File: config.mk
export PLATFORM = ihp-sg13g2
export DESIGN_NAME = adc_acq_ctrl_async
export DESIGN_NICKNAME = d
export VERILOG_FILES = /design/src/rtl/adc_acq_ctrl_async.sv
export SDC_FILE = /design/constraint.sdc
export NUM_CORES = 1
export LEC_CHECK = 0
export BUFFER_PORTS_ARGS = -buffer_cell sg13g2_buf_2
export CORE_MARGIN = 20
export CORE_UTILIZATION = 54
export DETAILED_ROUTE_END_ITERATION = 10
export GPL_ROUTABILITY_DRIVEN = 0
export HOLD_SLACK_MARGIN = 0.15
export PLACE_DENSITY = 0.79
export REMOVE_ABC_BUFFERS = 1
export SLEW_MARGIN = 20
export SYNTH_ARGS = -nofsm -noshare
export SYNTH_HDL_FRONTEND = slang
export SYNTH_SLANG_ARGS = --single-unit
File: constraint.sdc
create_clock -name clk -period 2.5 [get_ports clk]
set_input_delay 0.125 -clock clk [delete_from_list [all_inputs] [get_ports clk]]
set_output_delay 0.125 -clock clk [all_outputs]
set_load 0.01 [all_outputs]
File: src/rtl/adc_acq_ctrl_async.sv
// Asynchronous-mode fill sequencer for the ADC data mux: emits waveform headers, data
// bursts, fill header and checksum, plus the DDR3 write strobe/address one cycle later.
module adc_acq_ctrl_async #(
   parameter logic [22:0] MEM_BURSTS = 23'd4194303
) (
   input  logic        clk,
   input  logic        reset,
   input  logic        fill_start,
   input  logic        fill_end,
   input  logic        trigger,
   input  logic        fifo_afull,
   input  logic [13:0] async_num_bursts,
   output logic        select_fill_hdr,
   output logic        select_waveform_hdr,
   output logic        select_dat,
   output logic        select_checksum,
   output logic        checksum_init,
   output logic        checksum_update,
   output logic [22:0] num_fill_bursts,
   output logic [22:0] waveform_start_adr,
   output logic [22:0] current_waveform_num,
   output logic [23:0] fill_num,
   output logic        fifo_wr,
   output logic [22:0] fifo_adr,
   output logic        busy,
   output logic        done,
   output logic        trig_missed,
   output logic        mem_full
);

   typedef enum logic [2:0] {
      S_IDLE,
      S_INIT,
      S_ARMED,
      S_WFM_HDR,
      S_DATA,
      S_FILL_HDR,
      S_CHKSUM
   } state_t;

   state_t      state_q, state_d;
   logic [13:0] n_q, n_d;
   logic [13:0] cnt_q, cnt_d;
   logic [22:0] nadr_q, nadr_d;
   logic [22:0] wsa_q, wsa_d;
   logic [22:0] wnum_q, wnum_d;
   logic [22:0] nfb_q, nfb_d;
   logic [23:0] fill_num_q, fill_num_d;
   logic        trig_missed_q, trig_missed_d;
   logic        mem_full_q, mem_full_d;
   logic        fe_pend_q, fe_pend_d;
   logic        fifo_wr_q, fifo_wr_d;
   logic [22:0] fifo_adr_q, fifo_adr_d;
   logic        done_q, done_d;

   logic        sel_fh, sel_wh, sel_dat, sel_ck;
   logic        cks_init, cks_upd;
   logic [22:0] wr_adr;
   logic [24:0] need_bursts;
   logic        fits;
   logic        last_dat;
   logic        wfm_done;

   // A waveform needs its header, N data bursts, and room left for the closing checksum.
   assign need_bursts = {2'b00, nadr_q} + {11'd0, n_q} + 25'd2;
   assign fits        = (need_bursts <= {2'b00, MEM_BURSTS});
   assign last_dat    = (cnt_q == (n_q - 14'd1));
   assign wfm_done    = ((state_q == S_WFM_HDR) && (n_q == 14'd0)) ||
                        ((state_q == S_DATA) && last_dat);

   always_comb begin
      state_d       = state_q;
      n_d           = n_q;
      cnt_d         = cnt_q;
      nadr_d        = nadr_q;
      wsa_d         = wsa_q;
      wnum_d        = wnum_q;
      fill_num_d    = fill_num_q;
      trig_missed_d = trig_missed_q;
      mem_full_d    = mem_full_q;
      fe_pend_d     = fe_pend_q;
      sel_fh        = 1'b0;
      sel_wh        = 1'b0;
      sel_dat       = 1'b0;
      sel_ck        = 1'b0;
      cks_init      = 1'b0;
      cks_upd       = 1'b0;
      wr_adr        = '0;

      case (state_q)
         S_IDLE: begin
            if (fill_start) state_d = S_INIT;
         end
         S_INIT: begin
            cks_init      = 1'b1;
            n_d           = async_num_bursts;
            wnum_d        = '0;
            trig_missed_d = 1'b0;
            mem_full_d    = 1'b0;
            fe_pend_d     = 1'b0;
            nadr_d        = 23'd1;
            state_d       = S_ARMED;
         end
         S_ARMED: begin
            if (fill_end) begin
               state_d = S_FILL_HDR;
            end else if (trigger) begin
               if (fifo_afull) begin
                  trig_missed_d = 1'b1;
               end else if (!fits) begin
                  mem_full_d = 1'b1;
               end else begin
                  wsa_d   = nadr_q;
                  state_d = S_WFM_HDR;
               end
            end
         end
         S_WFM_HDR: begin
            sel_wh = 1'b1;
            wr_adr = wsa_q;
            cnt_d  = '0;
            if (fill_end) fe_pend_d = 1'b1;
            if (n_q != 14'd0) state_d = S_DATA;
         end
         S_DATA: begin
            sel_dat = 1'b1;
            cks_upd = 1'b1;
            wr_adr  = wsa_q + 23'd1 + {9'd0, cnt_q};
            cnt_d   = cnt_q + 14'd1;
            if (fill_end) fe_pend_d = 1'b1;
         end
         S_FILL_HDR: begin
            sel_fh  = 1'b1;
            cks_upd = 1'b1;
            wr_adr  = '0;
            state_d = S_CHKSUM;
         end
         S_CHKSUM: begin
            sel_ck     = 1'b1;
            wr_adr     = nadr_q;
            fill_num_d = fill_num_q + 24'd1;
            state_d    = S_IDLE;
         end
         default: state_d = S_IDLE;
      endcase

      // End of a waveform: advance bookkeeping and honour any fill_end seen meanwhile.
      if (wfm_done) begin
         wnum_d    = wnum_q + 23'd1;
         nadr_d    = nadr_q + 23'd1 + {9'd0, n_q};
         state_d   = (fe_pend_q || fill_end) ? S_FILL_HDR : S_ARMED;
         fe_pend_d = 1'b0;
      end

      if (trigger && (state_q != S_ARMED)) trig_missed_d = 1'b1;
   end

   assign fifo_wr_d  = sel_fh | sel_wh | sel_dat | sel_ck;
   assign fifo_adr_d = wr_adr;
   assign done_d     = (state_q == S_CHKSUM);
   assign nfb_d      = (state_q == S_IDLE) ? nfb_q : (nadr_d + 23'd1);

   always_ff @(posedge clk) begin
      if (reset) begin
         state_q       <= S_IDLE;
         n_q           <= '0;
         cnt_q         <= '0;
         nadr_q        <= '0;
         wsa_q         <= '0;
         wnum_q        <= '0;
         nfb_q         <= '0;
         fill_num_q    <= '0;
         trig_missed_q <= 1'b0;
         mem_full_q    <= 1'b0;
         fe_pend_q     <= 1'b0;
         fifo_wr_q     <= 1'b0;
         fifo_adr_q    <= '0;
         done_q        <= 1'b0;
      end else begin
         state_q       <= state_d;
         n_q           <= n_d;
         cnt_q         <= cnt_d;
         nadr_q        <= nadr_d;
         wsa_q         <= wsa_d;
         wnum_q        <= wnum_d;
         nfb_q         <= nfb_d;
         fill_num_q    <= fill_num_d;
         trig_missed_q <= trig_missed_d;
         mem_full_q    <= mem_full_d;
         fe_pend_q     <= fe_pend_d;
         fifo_wr_q     <= fifo_wr_d;
         fifo_adr_q    <= fifo_adr_d;
         done_q        <= done_d;
      end
   end

   assign select_fill_hdr      = sel_fh;
   assign select_waveform_hdr  = sel_wh;
   assign select_dat           = sel_dat;
   assign select_checksum      = sel_ck;
   assign checksum_init        = cks_init;
   assign checksum_update      = cks_upd;
   assign num_fill_bursts      = nfb_q;
   assign waveform_start_adr   = wsa_q;
   assign current_waveform_num = wnum_q;
   assign fill_num             = fill_num_q;
   assign fifo_wr              = fifo_wr_q;
   assign fifo_adr             = fifo_adr_q;
   assign busy                 = (state_q != S_IDLE);
   assign done                 = done_q;
   assign trig_missed          = trig_missed_q;
   assign mem_full             = mem_full_q;

endmodule
File: ihp-sg13g2_excerpts/config.mk
# From ihp-sg13g2/config.mk (excerpt)
# The design's config.mk overrides what is set with ?=.
export DONT_USE_CELLS += \
sg13g2_lgcp_1 \
sg13g2_sighold \
sg13g2_slgcp_1 \
sg13g2_dfrbp_2
export CORE_MARGIN ?= 17.5
export PLACE_DENSITY ?= 0.65
export MIN_ROUTING_LAYER    ?= Metal2
export MAX_ROUTING_LAYER    ?= Metal5
File: ihp-sg13g2_excerpts/tech.lef
# From ihp-sg13g2/lef/sg13g2_tech.lef (excerpt)
LAYER Metal1
  TYPE ROUTING ;
  DIRECTION HORIZONTAL ;
  PITCH 0.42 ;
  WIDTH 0.16 ;
END Metal1
LAYER Metal2
  TYPE ROUTING ;
  DIRECTION VERTICAL ;
  PITCH 0.48 ;
  WIDTH 0.20 ;
END Metal2
LAYER Metal3
  TYPE ROUTING ;
  DIRECTION HORIZONTAL ;
  PITCH 0.42 ;
  WIDTH 0.20 ;
END Metal3
LAYER Metal4
  TYPE ROUTING ;
  DIRECTION VERTICAL ;
  PITCH 0.48 ;
  WIDTH 0.20 ;
END Metal4
LAYER Metal5
  TYPE ROUTING ;
  DIRECTION HORIZONTAL ;
  PITCH 0.42 ;
  WIDTH 0.20 ;
END Metal5
# From ihp-sg13g2/lef/sg13g2_stdcell.lef (excerpt)
SITE CoreSite
  CLASS CORE ;
  SIZE 0.48 BY 3.78 ;
END CoreSite
File: ihp-sg13g2_excerpts/setRC.tcl
# From ihp-sg13g2/setRC.tcl (excerpt)
# Resistance in kohm and capacitance in pF, per um of wire. Final timing uses extracted values instead.
set_layer_rc -layer Metal2 -resistance 2.53519E-03 -capacitance 1.69121E-04
set_layer_rc -layer Metal3 -resistance 1.54329E-03 -capacitance 1.82832E-04
set_layer_rc -layer Metal4 -resistance 6.31424E-04 -capacitance 1.66454E-04
set_layer_rc -layer Metal5 -resistance 6.84051E-04 -capacitance 8.57431E-05
set_wire_rc -signal -resistance 2.07259E-03 -capacitance 1.73072E-04
set_wire_rc -clock -resistance 2.48603E-03 -capacitance 1.44812E-04
File: ihp-sg13g2_excerpts/cells.lib
/* An excerpt, not the whole library; the values are those that the flow read. Cells: for some kinds
   of gate, the type with the most instances after synthesis (run 1). Some cells of the worst setup
   path after layout (run 1) are included. Some of that path's arcs have their delay table, with
   only the index points near the path's slews and loads. Where several tables fit an arc's edges,
   the slowest sets its delay; tables that set no delay on this path are left out. Further tables
   are examples, with their first few index points only. Other cells, attributes and tables are
   omitted. */
/* ihp-sg13g2/lib/sg13g2_stdcell_typ_1p20V_25C.lib */
library (sg13g2_stdcell_typ_1p20V_25C) {
  delay_model : table_lookup;
  capacitive_load_unit (1,pf);
  leakage_power_unit : "1pW";
  time_unit : "1ns";
  voltage_unit : "1V";
  nom_temperature : 25;
  nom_voltage : 1.2;
  operating_conditions (sg13g2_stdcell_typ_1p20V_25C) {
    process : 1;
    temperature : 25;
    voltage : 1.2;
  }
  power_lut_template (POWER_7x7ds1) {
    variable_1 : input_transition_time;
    variable_2 : total_output_net_capacitance;
  }
  lu_table_template (TIMING_DELAY_7x7ds1) {
    variable_1 : input_net_transition;
    variable_2 : total_output_net_capacitance;
  }
  power_lut_template (passive_POWER_7x1ds1) {
    variable_1 : input_transition_time;
  }
  cell (sg13g2_a221oi_1) {
    area : 14.5152;
    pin (Y) {
      direction : "output";
      function : "!((A1*A2)+(B1*B2)+C1)";
      timing () {
        related_pin : "B2";
        timing_sense : negative_unate;
        timing_type : combinational;
        when : "(A1 * !A2 * B1 * !C1)";
        cell_rise (TIMING_DELAY_7x7ds1) {
          index_1 ("0.0186, 0.0966, 0.174");
          index_2 ("0.001, 0.0234");
          values ( \
            "0.107336, 0.3069", \
            "0.136267, 0.33759", \
            "0.157489, 0.364341" \
          );
        }
      }
    }
    pin (A1) {
      direction : "input";
      capacitance : 0.00296655;
      rise_capacitance : 0.00294125;
      fall_capacitance : 0.00299185;
    }
    pin (A2) {
      direction : "input";
      capacitance : 0.00300247;
      rise_capacitance : 0.00305076;
      fall_capacitance : 0.00295419;
    }
    pin (B1) {
      direction : "input";
      capacitance : 0.00292453;
      rise_capacitance : 0.00291621;
      fall_capacitance : 0.00293285;
    }
    pin (B2) {
      direction : "input";
      capacitance : 0.00302059;
      rise_capacitance : 0.00308525;
      fall_capacitance : 0.00295594;
    }
    pin (C1) {
      direction : "input";
      capacitance : 0.0028559;
      rise_capacitance : 0.00293337;
      fall_capacitance : 0.00277843;
    }
  }
  cell (sg13g2_and2_2) {
    area : 10.8864;
    pin (X) {
      direction : "output";
      function : "(A*B)";
      timing () {
        related_pin : "B";
        timing_sense : positive_unate;
        timing_type : combinational;
        cell_rise (TIMING_DELAY_7x7ds1) {
          index_1 ("0.0186, 0.0966");
          index_2 ("0.001, 0.0468, 0.078");
          values ( \
            "0.0863817, 0.164218, 0.208246", \
            "0.119986, 0.198528, 0.24261" \
          );
        }
      }
    }
    pin (A) {
      direction : "input";
      capacitance : 0.00253864;
      rise_capacitance : 0.00254264;
      fall_capacitance : 0.00253463;
    }
    pin (B) {
      direction : "input";
      capacitance : 0.00255322;
      rise_capacitance : 0.00261141;
      fall_capacitance : 0.00249503;
    }
  }
  cell (sg13g2_buf_8) {
    area : 23.5872;
    pin (X) {
      direction : "output";
      function : "A";
      timing () {
        related_pin : "A";
        timing_sense : positive_unate;
        timing_type : combinational;
        cell_rise (TIMING_DELAY_7x7ds1) {
          index_1 ("0.0186, 0.0966, 0.174");
          index_2 ("0.001, 0.1872");
          values ( \
            "0.0558704, 0.128711", \
            "0.0936785, 0.167695", \
            "0.118276, 0.194256" \
          );
        }
      }
    }
    pin (A) {
      direction : "input";
      capacitance : 0.00856578;
      rise_capacitance : 0.00870885;
      fall_capacitance : 0.00842272;
    }
  }
  cell (sg13g2_dfrbpq_1) {
    area : 48.9888;
    cell_leakage_power : 510.516;
    pin (Q) {
      direction : "output";
      function : "IQ";
    }
    pin (CLK) {
      direction : "input";
      capacitance : 0.00276968;
      rise_capacitance : 0.00296935;
      fall_capacitance : 0.00253673;
      internal_power () {
        rise_power (passive_POWER_7x1ds1) {
          index_1 ("0.0186, 0.0966");
          values ( \
            "0.0110468, 0.0106605" \
          );
        }
      }
    }
    pin (D) {
      direction : "input";
      capacitance : 0.00141962;
      rise_capacitance : 0.00140953;
      fall_capacitance : 0.00142972;
    }
    pin (RESET_B) {
      direction : "input";
      capacitance : 0.00508666;
      rise_capacitance : 0.00509659;
      fall_capacitance : 0.00507838;
    }
    ff (IQ,IQN) {
      clear : "RESET_B'";
      clocked_on : "CLK";
      next_state : "D";
    }
  }
  cell (sg13g2_mux2_1) {
    area : 18.144;
    pin (X) {
      direction : "output";
      function : "(!S*A0)+(S*A1)";
      timing () {
        related_pin : "S";
        timing_sense : negative_unate;
        timing_type : combinational;
        when : "(A0 * !A1)";
        cell_fall (TIMING_DELAY_7x7ds1) {
          index_1 ("0.0186, 0.0966");
          index_2 ("0.001, 0.0234");
          values ( \
            "0.138607, 0.204684", \
            "0.171992, 0.237997" \
          );
        }
      }
    }
    pin (A0) {
      direction : "input";
      capacitance : 0.00278055;
      rise_capacitance : 0.00282301;
      fall_capacitance : 0.00273808;
    }
    pin (A1) {
      direction : "input";
      capacitance : 0.00288461;
      rise_capacitance : 0.0029269;
      fall_capacitance : 0.00284232;
    }
    pin (S) {
      direction : "input";
      capacitance : 0.00505031;
      rise_capacitance : 0.00509659;
      fall_capacitance : 0.00500403;
    }
  }
  cell (sg13g2_nand2_1) {
    area : 7.2576;
    cell_leakage_power : 81.2456;
    pin (Y) {
      direction : "output";
      function : "!(A*B)";
    }
    pin (A) {
      direction : "input";
      capacitance : 0.00288593;
      rise_capacitance : 0.00292764;
      fall_capacitance : 0.00284422;
    }
    pin (B) {
      direction : "input";
      capacitance : 0.00297812;
      rise_capacitance : 0.00309603;
      fall_capacitance : 0.0028602;
    }
  }
  cell (sg13g2_nand4_1) {
    area : 10.8864;
    pin (Y) {
      direction : "output";
      function : "!(A*B*C*D)";
      timing () {
        related_pin : "A";
        timing_sense : negative_unate;
        timing_type : combinational;
        cell_rise (TIMING_DELAY_7x7ds1) {
          index_1 ("0.0186, 0.0966");
          index_2 ("0.001, 0.0234, 0.039");
          values ( \
            "0.0272544, 0.0907524, 0.133989", \
            "0.0525253, 0.133998, 0.17854" \
          );
        }
      }
    }
    pin (A) {
      direction : "input";
      capacitance : 0.00287103;
      rise_capacitance : 0.00290247;
      fall_capacitance : 0.00283958;
    }
    pin (B) {
      direction : "input";
      capacitance : 0.00301034;
      rise_capacitance : 0.00310698;
      fall_capacitance : 0.00291369;
    }
    pin (C) {
      direction : "input";
      capacitance : 0.00302907;
      rise_capacitance : 0.00313842;
      fall_capacitance : 0.00291972;
    }
    pin (D) {
      direction : "input";
      capacitance : 0.00299934;
      rise_capacitance : 0.00312127;
      fall_capacitance : 0.00287742;
    }
  }
  cell (sg13g2_nor2_1) {
    area : 7.2576;
    cell_leakage_power : 82.9235;
    pin (Y) {
      direction : "output";
      function : "!(A+B)";
      internal_power () {
        related_pin : "B";
        rise_power (POWER_7x7ds1) {
          index_1 ("0.0186, 0.0966, 0.174");
          index_2 ("0.001, 0.0234, 0.039");
          values ( \
            "0.00214703, 0.00254861, 0.00255102", \
            "0.00206685, 0.00230515, 0.00233929", \
            "0.00221496, 0.00228389, 0.00230219" \
          );
        }
      }
    }
    pin (A) {
      direction : "input";
      capacitance : 0.00304068;
      rise_capacitance : 0.00301218;
      fall_capacitance : 0.00306918;
    }
    pin (B) {
      direction : "input";
      capacitance : 0.00291906;
      rise_capacitance : 0.00299277;
      fall_capacitance : 0.00284534;
    }
  }
  cell (sg13g2_nor4_2) {
    area : 21.7728;
    pin (Y) {
      direction : "output";
      function : "!(A+B+C+D)";
      timing () {
        related_pin : "A";
        timing_sense : negative_unate;
        timing_type : combinational;
        cell_rise (TIMING_DELAY_7x7ds1) {
          index_1 ("0.0966, 0.174");
          index_2 ("0.001, 0.0468");
          values ( \
            "0.13666, 0.41212", \
            "0.153314, 0.431654" \
          );
        }
      }
    }
    pin (A) {
      direction : "input";
      capacitance : 0.00575888;
      rise_capacitance : 0.00569235;
      fall_capacitance : 0.0058254;
    }
    pin (B) {
      direction : "input";
      capacitance : 0.00571716;
      rise_capacitance : 0.00569981;
      fall_capacitance : 0.0057345;
    }
    pin (C) {
      direction : "input";
      capacitance : 0.00567206;
      rise_capacitance : 0.00570015;
      fall_capacitance : 0.00564397;
    }
    pin (D) {
      direction : "input";
      capacitance : 0.00553397;
      rise_capacitance : 0.00571868;
      fall_capacitance : 0.00534926;
    }
  }
  cell (sg13g2_or4_1) {
    area : 14.5152;
    pin (X) {
      direction : "output";
      function : "(A+B+C+D)";
      timing () {
        related_pin : "A";
        timing_sense : positive_unate;
        timing_type : combinational;
        cell_fall (TIMING_DELAY_7x7ds1) {
          index_1 ("0.0186, 0.0966");
          index_2 ("0.001, 0.0234, 0.039");
          values ( \
            "0.186325, 0.273292, 0.314355", \
            "0.21251, 0.299456, 0.341238" \
          );
        }
      }
    }
    pin (A) {
      direction : "input";
      capacitance : 0.00258785;
      rise_capacitance : 0.00260102;
      fall_capacitance : 0.00257468;
    }
    pin (B) {
      direction : "input";
      capacitance : 0.00249715;
      rise_capacitance : 0.00253225;
      fall_capacitance : 0.00246206;
    }
    pin (C) {
      direction : "input";
      capacitance : 0.00246439;
      rise_capacitance : 0.00251537;
      fall_capacitance : 0.00241342;
    }
    pin (D) {
      direction : "input";
      capacitance : 0.00238229;
      rise_capacitance : 0.00248657;
      fall_capacitance : 0.00227801;
    }
  }
}
* Word level (Yosys, flattened, before mapping)
Index checks and enable logic that the tools add are counted.
** Cells by class
- $add $sub $neg :: 11
- Order comparisons :: 1
- Equal/unequal tests :: 22
- Multiplexer cells :: 33
- Bitwise logic cells :: 5
- Reduce and logical (&&, ||, !) cells :: 22
** Operator list (count)
- $add A23 B1 Y23 const B :: 4
- $mux W23 :: 4
- $pmux W23 S3 :: 1
- $add A23 B14 Y23 :: 2
- $pmux W14 S2 :: 1
- $add A24 B2 Y25 const B :: 1
- $le A25 B22 Y1 const B :: 1
- $add A23 B14 Y24 :: 1
- $add A24 B1 Y24 const B :: 1
- $mux W3 :: 8
- $pmux W3 S6 :: 1
- $mux W1 :: 15
- $add A14 B1 Y14 const B :: 1
- $eq A14 B14 Y1 :: 1
- $logic_not A14 Y1 :: 1
- $reduce_bool A14 Y1 :: 1
- $sub A14 B1 Y14 const B :: 1
- $ne A3 B3 Y1 const B :: 4
- $ne A4 B4 Y1 const B :: 3
- $ne A2 B2 Y1 const B :: 5
- $reduce_and A5 Y1 :: 2
- $eq A3 B3 Y1 const B :: 3
- $reduce_bool A2 Y1 :: 4
- $eq A3 B2 Y1 const B :: 2
- other kinds (14) :: 26
** Storage, ports and cells
- Bits in registers :: 175
- Output and inout port bits :: 127
- Logic and storage cells :: 108

* Logic depth before layout (Yosys ltp)
Gate-level depths: netlist (run 1).
- Depth in word-level cells :: 9
- Depth in mapped cells :: 19

* Worst setup path before layout (run 1)
OpenSTA, ideal clock, no wires.
- Path type :: register to register
- Start point :: register n_q[0]
- End point :: register nfb_q[20], in the netlist num_fill_bursts[20]
- Setup time :: 126 ps
- Data arrival time :: 2532 ps
- Required time :: 2374 ps
- Path slack :: -158 ps
- Cell stages (with the launch flop) :: 19
- Cell sequence :: dfrbpq_1 > buf_8 > nor4_2 > nand4_1 > buf_4 > or3_1 > a22oi_1 > nand4_1 > buf_4 > and2_2 > buf_4 > mux2_2 > nand4_1 > nor4_2 > nand4_1 > buf_4 > nor4_2 > mux2_1 > a21oi_1
** On the way
- Word-level cells in the longest chain between the ends :: 6
** RTL lines
- start: declaration :: line 42 : logic [13:0] n_q, n_d;
- start signal: assignment :: line 181 : n_q <= n_d;
- $sub A14 B1 Y14 :: line 67 : assign last_dat = (cnt_q == (n_q - 14'd1));
- $eq A14 B14 Y1 :: line 67
- $logic_and A1 B1 Y1 :: line 69 : ((state_q == S_DATA) && last_dat);
- $logic_or A1 B1 Y1 :: line 68 : assign wfm_done = ((state_q == S_WFM_HDR) && (n_q == 14'd0)) ||
- $mux W23 (*) :: line 148 : if (wfm_done) begin
- $add A23 B1 Y23 (*) :: line 161 : assign nfb_d = (state_q == S_IDLE) ? nfb_q : (nadr_d + 23'd1);
- end signal: assignment :: line 186 : nfb_q <= nfb_d;
- end: declaration :: line 47 : logic [22:0] nfb_q, nfb_d;
Mark *: on every way between the ends. The rest lies on a longest branch, timed or not.
A chain may end at the register's enable or synchronous reset.

* Worst setup path after layout (run 1)
- Start point :: register n_q[1]
- End point :: register nfb_q[20], in the netlist num_fill_bursts[20]
The elaborated chain is that of the path after synthesis.

* Use of the excerpt's cells after synthesis (run 1)
** Cells by type
- dfrbpq_1 :: count 175, area of all instances 8573.0 um2
- nor2_1 :: count 170, area of all instances 1233.8 um2
- nand2_1 :: count 145, area of all instances 1052.4 um2
- mux2_1 :: count 44, area of all instances 798.3 um2
- nand4_1 :: count 26, area of all instances 283.0 um2
- a221oi_1 :: count 19, area of all instances 275.8 um2
- or4_1 :: count 7, area of all instances 101.6 um2
- nor4_2 :: count 4, area of all instances 87.1 um2
- buf_8 :: count 2, area of all instances 47.2 um2
- and2_2 :: count 1, area of all instances 10.9 um2
- other types (24) :: count 824, area of all instances 8032.4 um2
- total :: count 1417, area of all instances 20495.5 um2

* Slew, load and delay along the final worst setup path (run 1)
Loads are pin plus wire capacitance. Wire resistance can move a delay away from a plain table lookup.
** Launch
- Path type :: register to register
- Launch clock arrival :: 0.3719 ns
** Arc by arc
- dfrbpq_2 :: timing arc CLK->Q, transitions rise->fall, wire delay to the input 0.0000 ns, input slew 0.0258 ns, output load 0.0184 pF, arc delay 0.1939 ns, output arrival 0.5657 ns
- buf_8 :: timing arc A->X, transitions fall->fall, wire delay to the input 0.0002 ns, input slew 0.0409 ns, output load 0.0269 pF, arc delay 0.0826 ns, output arrival 0.6486 ns
- or4_1 :: timing arc A->X, transitions fall->fall, wire delay to the input 0.0007 ns, input slew 0.0258 ns, output load 0.0166 pF, arc delay 0.2491 ns, output arrival 0.8984 ns
- buf_1 :: timing arc A->X, transitions fall->fall, wire delay to the input 0.0002 ns, input slew 0.0868 ns, output load 0.0082 pF, arc delay 0.0996 ns, output arrival 0.9981 ns
- a221oi_1 :: timing arc B2->Y, transitions fall->rise, wire delay to the input 0.0002 ns, input slew 0.0361 ns, output load 0.0130 pF, arc delay 0.2213 ns, output arrival 1.2195 ns
- o21ai_1 :: timing arc A1->Y, transitions rise->fall, wire delay to the input 0.0002 ns, input slew 0.2219 ns, output load 0.0040 pF, arc delay 0.1130 ns, output arrival 1.3327 ns
- nand4_1 :: timing arc A->Y, transitions fall->rise, wire delay to the input 0.0000 ns, input slew 0.0657 ns, output load 0.0046 pF, arc delay 0.0543 ns, output arrival 1.3870 ns
- buf_2 :: timing arc A->X, transitions rise->rise, wire delay to the input 0.0001 ns, input slew 0.0513 ns, output load 0.0184 pF, arc delay 0.0983 ns, output arrival 1.4854 ns
- and2_2 :: timing arc B->X, transitions rise->rise, wire delay to the input 0.0005 ns, input slew 0.0483 ns, output load 0.0294 pF, arc delay 0.1475 ns, output arrival 1.6334 ns
- buf_8 :: timing arc A->X, transitions rise->rise, wire delay to the input 0.0001 ns, input slew 0.0766 ns, output load 0.0383 pF, arc delay 0.0985 ns, output arrival 1.7320 ns
- buf_1 :: timing arc A->X, transitions rise->rise, wire delay to the input 0.0007 ns, input slew 0.0337 ns, output load 0.0114 pF, arc delay 0.0866 ns, output arrival 1.8193 ns
- or3_1 :: timing arc A->X, transitions rise->rise, wire delay to the input 0.0002 ns, input slew 0.0549 ns, output load 0.0057 pF, arc delay 0.0978 ns, output arrival 1.9174 ns
- nand3_1 :: timing arc C->Y, transitions rise->fall, wire delay to the input 0.0000 ns, input slew 0.0417 ns, output load 0.0103 pF, arc delay 0.1218 ns, output arrival 2.0393 ns
- nor4_2 :: timing arc A->Y, transitions fall->rise, wire delay to the input 0.0001 ns, input slew 0.1108 ns, output load 0.0145 pF, arc delay 0.2211 ns, output arrival 2.2605 ns
- nand4_1 :: timing arc C->Y, transitions rise->fall, wire delay to the input 0.0002 ns, input slew 0.1857 ns, output load 0.0041 pF, arc delay 0.1514 ns, output arrival 2.4121 ns
- buf_2 :: timing arc A->X, transitions fall->fall, wire delay to the input 0.0000 ns, input slew 0.0943 ns, output load 0.0132 pF, arc delay 0.1130 ns, output arrival 2.5251 ns
- nor4_2 :: timing arc B->Y, transitions fall->rise, wire delay to the input 0.0001 ns, input slew 0.0344 ns, output load 0.0086 pF, arc delay 0.1573 ns, output arrival 2.6825 ns
- buf_2 :: timing arc A->X, transitions rise->rise, wire delay to the input 0.0001 ns, input slew 0.1406 ns, output load 0.0211 pF, arc delay 0.1389 ns, output arrival 2.8215 ns
- mux2_1 :: timing arc S->X, transitions rise->fall, wire delay to the input 0.0002 ns, input slew 0.0562 ns, output load 0.0038 pF, arc delay 0.1630 ns, output arrival 2.9848 ns
- a21oi_1 :: timing arc A1->Y, transitions fall->rise, wire delay to the input 0.0000 ns, input slew 0.0378 ns, output load 0.0026 pF, arc delay 0.0627 ns, output arrival 3.0475 ns
** At the end point
- Data arrival time :: 3.0475 ns
- Required time :: 2.7428 ns
- Path slack :: -0.3047 ns

==> flow_metrics.tcl, run 1 <==
set metrics [dict create \
    io_buffers 146 \
    seqPwrFrac_pct 51.2 \
    wl_per_cell_um 24.55 \
    finalClockSkew_ns 0.006577 \
    dr.pass1.iters 5 \
    place_area_sq_um 23760 \
    postLayoutCoreUtil_pct 71.51 \
    hold_viol 0 \
    leakage_nw 817.7 \
    irDropWorstVdd_uv 5518 \
    crit_type "reg -> reg" \
    netlist_instances 1417 \
    finalNetCount 1946 \
    cts_sinks 175 \
    critPathCaptureType "register" \
    synth_area_sq_um 20500 \
    drtIter0Drc 720 \
    outcome "finished, violations left" \
    start_util_pct 55.79 \
    cts-buffers-inserted 49 \
    die_w_um 234.8 \
    grt_overflow 0 \
    start_kind "register" \
    final_antenna_net_count 0 \
    worstPathArrival_ns 3.05 \
    clk_path_buf_depth 3 \
    crit_slowest_cell "or4_1" \
    tightest_slew_ns 0.3640 \
    taps 0 \
    cts_tree "done" \
    cts.clk_slew.worst_paths_ns 0.03 \
    vias 11453 \
    yosysUniqueCellTypes 34 \
    rsz0062_at_grt "yes" \
    pwr-share-clk_pct 37.7 \
    min_period_ns 2.805 \
    required_ns 2.74 \
    num_io_pins 147 \
    clock_latency_ns 0.37 \
    core-area_sq_um 36740 \
    period_share_pct 112.2 \
    yosysWarnings 1 \
    htree_levels 5 \
    fanout_violations 1 \
    ys.flop_type "dfrbpq_1" \
    finalMaxSlewViolations 0 \
    maxCapViolations 0 \
    ys_seq_area_share_pct 41.83 \
    hpwl_um 36110 \
    slowest_delay_ns 0.25 \
    grt_pass1_vias 10968 \
    p_sw_mw 1.513 \
    dieArea_sq_um 55140 \
    p_comb_share_pct 11.2 \
    die-height_um 234.8 \
    tns_ns -2.594 \
    path_cells "buf_8 > or4_1 > buf_1 > a221oi_1 > o21ai_1 > nand4_1 > buf_2 > and2_2 > buf_8 > buf_1 > or3_1 > nand3_1 > nor4_2 > nand4_1 > buf_2 > nor4_2 > buf_2 > mux2_1 > a21oi_1" \
    p_sw_share_pct 19.81 \
    antennaDiodeCount 0 \
    drc 0 \
    fin_area_sq_um 26270 \
    path_buf_inv 7 \
    crit_fanout 8 \
    finalWorstSetupSlack_ns -0.3047 \
    area_growth_syn_to_layout_pct 28.18 \
    ys_seq_elements 175 \
    p_int_mw 6.122 \
    grt_max_degree 17 \
    drt_wl_total_um 47600 \
    power_density_nw_per_um2 290.6 \
    timing.slew.headroom_pct 85.48 \
    antenna_found_initial 0 \
    track_usage_pct 11.01 \
    avgSynthCellArea_sq_um 14.47 \
    fmax_ghz 0.3565 \
    rows 50 \
    setup_viol 13 \
    cts_root_buf "buf_8" \
    drive_gt1_share_pct 14.54 \
    critPathTopFamily "simple AND/OR/NAND/NOR gates" \
    avgViaCountPerCell 5.907 \
    violations "max-fanout violations, negative setup slack" \
    path_common_cell "buf_2" \
    grt_pass1_wl_um 72510 \
    hold_class "reg -> reg" \
]
cells in the mapped netlist, types with 19 or more instances:
library cell | n | area share [%]
a21o_1 | 21 | 1.3
a21oi_1 | 106 | 4.7
a221oi_1 | 19 | 1.3
a22oi_1 | 46 | 2.4
and2_1 | 29 | 1.3
buf_1 | 114 | 4.0
dfrbpq_1 | 175 | 42
inv_1 | 48 | 1.3
mux2_1 | 44 | 3.9
nand2_1 | 145 | 5.1
nand2b_1 | 31 | 1.4
nand3_1 | 66 | 2.9
nand4_1 | 26 | 1.4
nor2_1 | 170 | 6.0
nor2b_1 | 38 | 1.7
nor3_1 | 57 | 2.5
o21ai_1 | 74 | 3.3
or2_1 | 28 | 1.2
xnor2_1 | 51 | 3.6
xor2_1 | 42 | 3.0
power groups by stage:
| stage | clock [mW] | combinational, mW | sequential (mW) |
|---|---|---|---|
| 2_1_floorplan | 0 | 0.390 | 3.97 |
| 3_3_place_gp | 0 | 0.736 | 3.94 |
| 3_5_place_dp | 0 | 0.754 | 3.94 |
| 4_1_cts | 2.90 | 0.792 | 3.91 |
| 5_1_grt | 3.03 | 0.936 | 3.91 |
| 6_report | 2.88 | 0.852 | 3.91 |
kinds of logic after synthesis:
kind of cell,after synthesis,share of synthesized area [%]
AOI/OAI and AO/OA,266,13.05
xor gates and xnor gates,93,6.586
buffers and inverters,176,6.285
DFF,175,41.83
muxes,47,4.187
other,1,0.03541
and+or+nand+nor,659,28.03
routing by layer:
metal / wire length [um] / up-vias / track usage, %
Metal3: 20370 / 464 / 17.01
Metal4: 2996 / 3 / 0.4135
Metal1: - / 5830 / -
Metal5: 16 / - / 0
Metal2: 24210 / 5156 / 27.84
timing repair:
| item | 4_1_cts | 5_1_grt |
|---|---|---|
| hold endpoints to repair | 35 | 0 |
| gates resized for setup | 19 | 59 |
| setup endpoints to repair | 21 | 51 |
| hold buffers | 22 | 0 |
| pin swaps | 13 | 45 |
| setup buffers | 9 | 16 |
stage by stage:
stage	cells	setup WS, ns	hold slack (ns)	total power, mW
3_3_place_gp	1831	-0.07018	0.2801	4.673
2_1_floorplan	1463	-0.5884	0.1777	4.356
3_5_place_dp	1831	-0.2142	0.2899	4.692
4_1_cts	1925	-0.1157	0.2718	7.593
5_1_grt	1939	-0.4782	0.2899	7.873
6_report	1939	-0.3047	0.2954	7.636
placed cells by master, fill, tap and decap left out, drive strengths merged:
| cell type | n |
|---|---|
| nand2b | 31 |
| nor2b | 38 |
| buf | 439 |
| xor2 | 42 |
| nor4 | 18 |
| a21oi | 106 |
| a221oi | 19 |
| inv | 63 |
| or4 | 7 |
| dfrbpq | 175 |
| and4 | 11 |
| nand3 | 66 |
| nand2 | 146 |
| o21ai | 74 |
| nor3 | 57 |
| and2 | 30 |
| and3 | 7 |
| dlygate4sd3 | 22 |
| or3 | 11 |
| tiehi | 175 |
| or2 | 28 |
| a22oi | 46 |
| nand4 | 26 |
| nand3b | 13 |
| mux2 | 47 |
| a21o | 21 |
| xnor2 | 51 |
| nor2 | 170 |
state kept, by name, summed over array words and instances, names as in the netlist, 3 cells and up:
name / count
fifo_adr: 23
fill_num: 24
state_q: 3
waveform_start_adr: 23
current_waveform_num: 23
nadr_q: 23
n_q: 14
cnt_q: 14
num_fill_bursts: 23
layout make-up:
type / count / area [sq um]
Clock buffer: 49 / 1504
Clock inverter: 15 / 81.65
Fill cell: 1730 / 10470
Inverter: 48 / 261.3
Multi-Input combinational cell: 1065 / 10840
Sequential cell: 175 / 8582
Tie cell: 175 / 1270
Timing Repair Buffer: 412 / 3732
path summary, 6_finish.rpt:
| kind | startpoint | to | slack [ns] | depth (start not counted) |
|---|---|---|---|---|
| setup / recovery | n_q[1] | num_fill_bursts[20] | -0.30 | 19 |
| hold / removal | num_fill_bursts[8] | num_fill_bursts[8] | 0.30 | 2 |
| hold reg to reg | num_fill_bursts[8] | num_fill_bursts[8] | 0.30 | 2 |
| setup reg to reg | n_q[1] | num_fill_bursts[20] | -0.30 | 19 |
worst register-to-register path, stage by stage (launching register included):
cell      delay (ns)
dfrbpq_2        0.19
buf_8           0.08
or4_1           0.25
buf_1           0.10
a221oi_1        0.22
o21ai_1         0.11
nand4_1         0.05
buf_2           0.10
and2_2          0.15
buf_8           0.10
buf_1           0.09
or3_1           0.10
nand3_1         0.12
nor4_2          0.22
nand4_1         0.15
buf_2           0.11
nor4_2          0.16
buf_2           0.14
mux2_1          0.16
a21oi_1         0.06
No activity file was read; power rests on OpenSTA's default activity.
==> run 2, diff against run 1 <==
--- a/config.mk
+++ b/config.mk
@@ -12,7 +12,6 @@
 export GPL_ROUTABILITY_DRIVEN = 0
 export HOLD_SLACK_MARGIN = 0.15
 export PLACE_DENSITY = 0.79
-export REMOVE_ABC_BUFFERS = 1
 export SLEW_MARGIN = 20
 export SYNTH_ARGS = -nofsm -noshare
 export SYNTH_HDL_FRONTEND = slang
==> run 2 against run 1 <==
Effect of this change:
- the run still ends with max-fanout violations, negative setup slack unresolved
- sequential power barely moved
- count of clock-buffer cells in the layout unchanged
- core utilization decreased by 0.35 points
- largest cell class unchanged
- largest power group unchanged
- highest routed layer unchanged
==> flow_metrics.tcl, run 2 (synthesized netlist as in run 1, its figures left out) <==
set metrics [dict create \
    die-height_um 234.8 \
    grt_overflow 0 \
    place_ws_ns -0.2593 \
    worstPathArrival_ns 2.94 \
    p_int_mw 6.094 \
    start_util_pct 55.79 \
    metal4WireLength_um 2091 \
    setup_viol 11 \
    largest_reg_flops 24 \
    crit_type "reg -> reg" \
    hold_viol 0 \
    finalClockSkew_ns 0.008379 \
    multiInputGateArea_sq_um 10810 \
    rsz0062_at_grt "yes" \
    avgViaCountPerCell 5.829 \
    power_mw 7.601 \
    metal3_length_um 20990 \
    drc 0 \
    power_density_nw_per_um2 290.7 \
    min_period_ns 2.689 \
    period_share_pct 107.6 \
    hold_end "state_q[0]" \
    hpwl_um 35710 \
    final_common_cell "buf_1" \
    holdCritStartpoint "fill_start" \
    num_io_pins 147 \
    startpoint "n_q[0]" \
    leakage_nw 803.1 \
    htree_levels 5 \
    track_usage_pct 10.93 \
    cts_root_buf "buf_8" \
    fanout_violations 1 \
    top_layer_used "Metal5" \
    maxCapViolations 0 \
    final_antenna_net_count 0 \
    outcome "finished, violations left" \
    r2r-end "num_fill_bursts[20]" \
    irDropWorstVdd_uv 9874 \
    cts.clk_slew.worst_paths_ns 0.03 \
    reg2reg_slack_ns -0.19 \
    critPathCaptureType "register" \
    seqPwrFrac_pct 51.4 \
    wl_metal2_um 23380 \
    dr.pass1.iters 5 \
    core-area_sq_um 36740 \
    crit_fanout 8 \
    fmax_ghz 0.3719 \
    p_comb_share_pct 10.7 \
    rows 50 \
    antenna_found_initial 0 \
    cts_tree "done" \
    dieArea_sq_um 55140 \
    violations "max-fanout violations, negative setup slack" \
    timing.slew.headroom_pct 85.30 \
    start_kind "register" \
    finalWorstSetupSlack_ns -0.1888 \
    grt_pass1_vias 11083 \
    hold_class "in -> reg" \
    finalNetCount 1940 \
    seqCellArea_sq_um 8577 \
    taps 0 \
    cts-buffers-inserted 49 \
    die_w_um 234.8 \
    drt_wl_total_um 46470 \
    n_fill_cell 1791 \
    drive_gt1_share_pct 14.23 \
    hold_path_depth 5 \
    vias 11268 \
    tightest_slew_ns 0.3685 \
    p_sw_share_pct 19.82 \
    required_ns 2.75 \
    cts_sinks 175 \
    pwr-share-clk_pct 37.9 \
    clk_path_buf_depth 3 \
    antennaDiodeCount 0 \
    layout.cells.most_common_list "buf_1 (205), tiehi (175), dfrbpq_1 (173)" \
    finalMaxSlewViolations 0 \
    wl_per_cell_um 24.04 \
    r2r-start "n_q[0]" \
    io_buffers 146 \
    whs_ns 0.1688 \
    grt_max_degree 17 \
    p_sw_mw 1.506 \
    rr_worst_depth 18 \
    drtIter0Drc 615 \
    grt_pass1_wl_um 71700 \
    clock_latency_ns 0.38 \
    area_growth_syn_to_layout_pct 27.56 \
]
## run 2: layout make-up
cell class / count / area share, %
Timing Repair Buffer: 406 / 13.91
Sequential cell: 175 / 32.80
Tie cell: 175 / 4.858
Clock buffer: 49 / 5.753
Multi-Input combinational cell: 1065 / 41.35
Inverter: 48 / 1.013
Clock inverter: 15 / 0.3123
## run 2: worst max-delay path: stages (launching register included)
cell	delay, ns
dfrbpq_2	0.19
nor4_2	0.17
nand4_1	0.15
buf_4	0.12
or3_1	0.15
a22oi_1	0.11
nand4_1	0.22
buf_8	0.14
and2_2	0.12
buf_8	0.10
or4_1	0.21
and4_1	0.11
nand2_1	0.07
nand4_1	0.12
buf_2	0.13
nor4_2	0.09
buf_2	0.13
mux2_1	0.17
a21oi_2	0.06
## run 2: how the worst max path moves through the flow
| stage | slack [ns] | depth (start not counted) | end |
|---|---|---|---|
| 4_1_cts | -0.14 | 17 | num_fill_bursts[20] |
| 6_report | -0.19 | 18 | num_fill_bursts[20] |
| 3_3_place_gp | -0.20 | 16 | num_fill_bursts[19] |
| 2_1_floorplan | -0.15 | 18 | num_fill_bursts[20] |
| 5_1_grt | -0.37 | 16 | num_fill_bursts[14] |
| 3_5_place_dp | -0.26 | 16 | num_fill_bursts[19] |
## run 2: per-layer routing
metal | GRT usage (%) | vias up
Metal5 | 0 | -
Metal4 | 0.2226 | 2
Metal1 | - | 5805
Metal2 | 26.76 | 5093
Metal3 | 17.70 | 368
## run 2: what timing repair did
action,CTS,global route
pin swaps,11,33
hold buffers,19,0
setup buffers,8,16
endpoints found under the hold margin,35,0
resized for setup,18,38
setup endpoints to repair,15,61
## run 2: power by group through the flow
stage	logic, mW	registers [mW]	clock network (mW)
5_1_grt	0.891	3.91	3.04
4_1_cts	0.789	3.90	2.91
6_report	0.811	3.91	2.88
3_5_place_dp	0.756	3.94	0
2_1_floorplan	0.509	3.93	0
3_3_place_gp	0.738	3.94	0
## run 2: stage by stage
stage	instances	TNS [ns]	area [sq um]	utilization [%]
after floorplan	1591	-0.3935	21770	-
after global placement	1829	-1.565	23810	64.80
after detailed placement	1829	-2.135	23810	64.80
after CTS	1920	-1.011	25870	70.41
after global routing	1933	-5.041	26150	71.16
final	1933	-1.369	26150	71.16
==> run 3, diff against run 2 <==
--- a/config.mk
+++ b/config.mk
@@ -7,11 +7,11 @@
 export LEC_CHECK = 0
 export BUFFER_PORTS_ARGS = -buffer_cell sg13g2_buf_2
 export CORE_MARGIN = 20
-export CORE_UTILIZATION = 54
+export CORE_UTILIZATION = 60
 export DETAILED_ROUTE_END_ITERATION = 10
 export GPL_ROUTABILITY_DRIVEN = 0
 export HOLD_SLACK_MARGIN = 0.15
-export PLACE_DENSITY = 0.79
+export PLACE_DENSITY = 0.83
 export SLEW_MARGIN = 20
 export SYNTH_ARGS = -nofsm -noshare
 export SYNTH_HDL_FRONTEND = slang
==> constraint.sdc (replaced) <==
create_clock -name clk -period 3.4 [get_ports clk]
set_input_delay 0.17 -clock clk [delete_from_list [all_inputs] [get_ports clk]]
set_output_delay 0.17 -clock clk [all_outputs]
set_load 0.01 [all_outputs]
==> run 3 against run 2 <==
Effect of this change:
- the run ends with max-fanout violations unresolved
- die area shrank 8.3%
- clock skew is essentially flat
- sequential power shrank 26%
- combinational power shrank 35%
- fmax shrank 14%
- critical path depth shrank 1
- sequential share of layout area grew 1.9 points
==> flow_metrics.tcl, run 3 (synthesized netlist as in run 1, its figures left out) <==
set metrics [dict create \
    outcome "finished, violations left" \
    violations "max-fanout violations" \
    whs_ns 0.3012 \
    grt_overflow 0 \
    grt_max_degree 17 \
    leakage_nw 689.3 \
    finalMaxSlewViolations 0 \
    clk_path_buf_depth 3 \
    clock_latency_ns 0.38 \
    avgViaCountPerCell 6.032 \
    layout.cells.most_common_list "dfrbpq_1 (175), tiehi (175), nor2_1 (170)" \
    fin_area_sq_um 24730 \
    cts_sinks 175 \
    drive_gt1_share_pct 11.46 \
    vias 10845 \
    wl_per_cell_um 24.80 \
    tns_ns 0 \
    setup_viol 0 \
    post_cts_resized 0 \
    metal4WireLength_um 1899 \
    hpwl_um 34150 \
    finalClockSkew_ns 0.008011 \
    cts-buffers-inserted 49 \
    drc 0 \
    die_w_um 224.8 \
    largest_reg_flops 24 \
    irDropWorstVdd_uv 10140 \
    track_usage_pct 11.48 \
    period_share_pct 91.95 \
    area_growth_syn_to_layout_pct 20.63 \
    final_antenna_net_count 0 \
    grt_pass1_wl_um 69980 \
    num_io_pins 147 \
    hold_class "reg -> reg" \
    top_layer_used "Metal5" \
    critPathCaptureType "register" \
    tightest_slew_ns 0.4454 \
    die-height_um 224.8 \
    fin_cells 1798 \
    core-area_sq_um 33440 \
    io_buffers 146 \
    maxCapViolations 0 \
    antenna_found_initial 0 \
    cts_tree "done" \
    fmax_ghz 0.3199 \
    metal3_length_um 19750 \
    crit_fanout 8 \
    required_ns 3.66 \
    start_kind "register" \
    fanout_violations 1 \
    hold_viol 0 \
    htree_levels 5 \
    min_period_ns 3.126 \
    crit_type "reg -> reg" \
    finalNetCount 1805 \
    dieArea_sq_um 50550 \
    dp.cells 1712 \
    place_area_sq_um 22810 \
    dr.pass1.iters 5 \
    drtIter0Drc 521 \
    drt_wl_total_um 44600 \
    rsz0062_at_grt "no" \
    power_density_nw_per_um2 223.4 \
    postLayoutCoreUtil_pct 73.94 \
    cts.clk_slew.worst_paths_ns 0.03 \
    grt_pass1_vias 10671 \
    worstPathArrival_ns 3.38 \
    wl_metal2_um 22940 \
    start_util_pct 61.29 \
    rows 48 \
    taps 0 \
    timing.slew.headroom_pct 82.24 \
    cts_root_buf "buf_8" \
    antennaDiodeCount 0 \
]
==> run 3: repair_timing <==
| action | 4_1_cts | 5_1_grt |
|---|---|---|
| hold buffers | 19 | 0 |
| endpoints found under the hold margin | 27 | 0 |
| endpoints found under the setup margin | 0 | 3 |
| setup buffers | 0 | 3 |
==> run 3: final cells by class <==
type | count | area (sq um)
multi-input combinational | 1065 | 10630
fill | 1514 | 8716
sequential | 175 | 8573
timing repair buffer | 271 | 2408
clock buffer | 49 | 1504
tie | 175 | 1270
inverter | 48 | 261.3
clock inverter | 15 | 81.65
==> run 3: layer usage <==
metal,GRT usage [%],up-vias
Metal3,18.16,349
Metal4,0.2071,2
Metal2,28.72,4958
Metal1,-,5536
Metal5,0,-
==> run 3: through the flow <==
step,power (mW),setup slack [ns]
6_report,5.525,0.2738
5_1_grt,5.687,0.04925
4_1_cts,5.521,0.1369
3_5_place_dp,3.402,0.2130
3_3_place_gp,3.385,0.3910
2_1_floorplan,3.262,0.7420
==> run 3: critical path, stage by stage, from the launching register on <==
cell and delay [ns]:
dfrbpq_1 0.23, nor4_2 0.31, nand4_1 0.15, buf_2 0.14, or3_1 0.16, a22oi_1 0.09
nand4_1 0.18, and2_2 0.17, buf_1 0.15, buf_1 0.17, buf_1 0.17, nor2_1 0.08
a22oi_1 0.23, xnor2_1 0.22, nor4_2 0.21, buf_2 0.14, a21o_1 0.11, a21o_1 0.10
==> run 3: final timing paths <==
| kind | start | depth (start not counted) | slack [ns] | endpoint |
|---|---|---|---|---|
| min reg2reg | num_fill_bursts[7] | 2 | 0.30 | num_fill_bursts[7] |
| max | n_q[0] | 17 | 0.27 | num_fill_bursts[21] |
| max reg2reg | n_q[0] | 17 | 0.27 | num_fill_bursts[21] |
| min | num_fill_bursts[7] | 2 | 0.30 | num_fill_bursts[7] |
==> run 3: report_power, final <==
group / switching (mW) / internal (mW)
registers: 0.0317 / 2.85
clock network: 0.703 / 1.41
logic: 0.348 / 0.183
total: 1.08 / 4.44
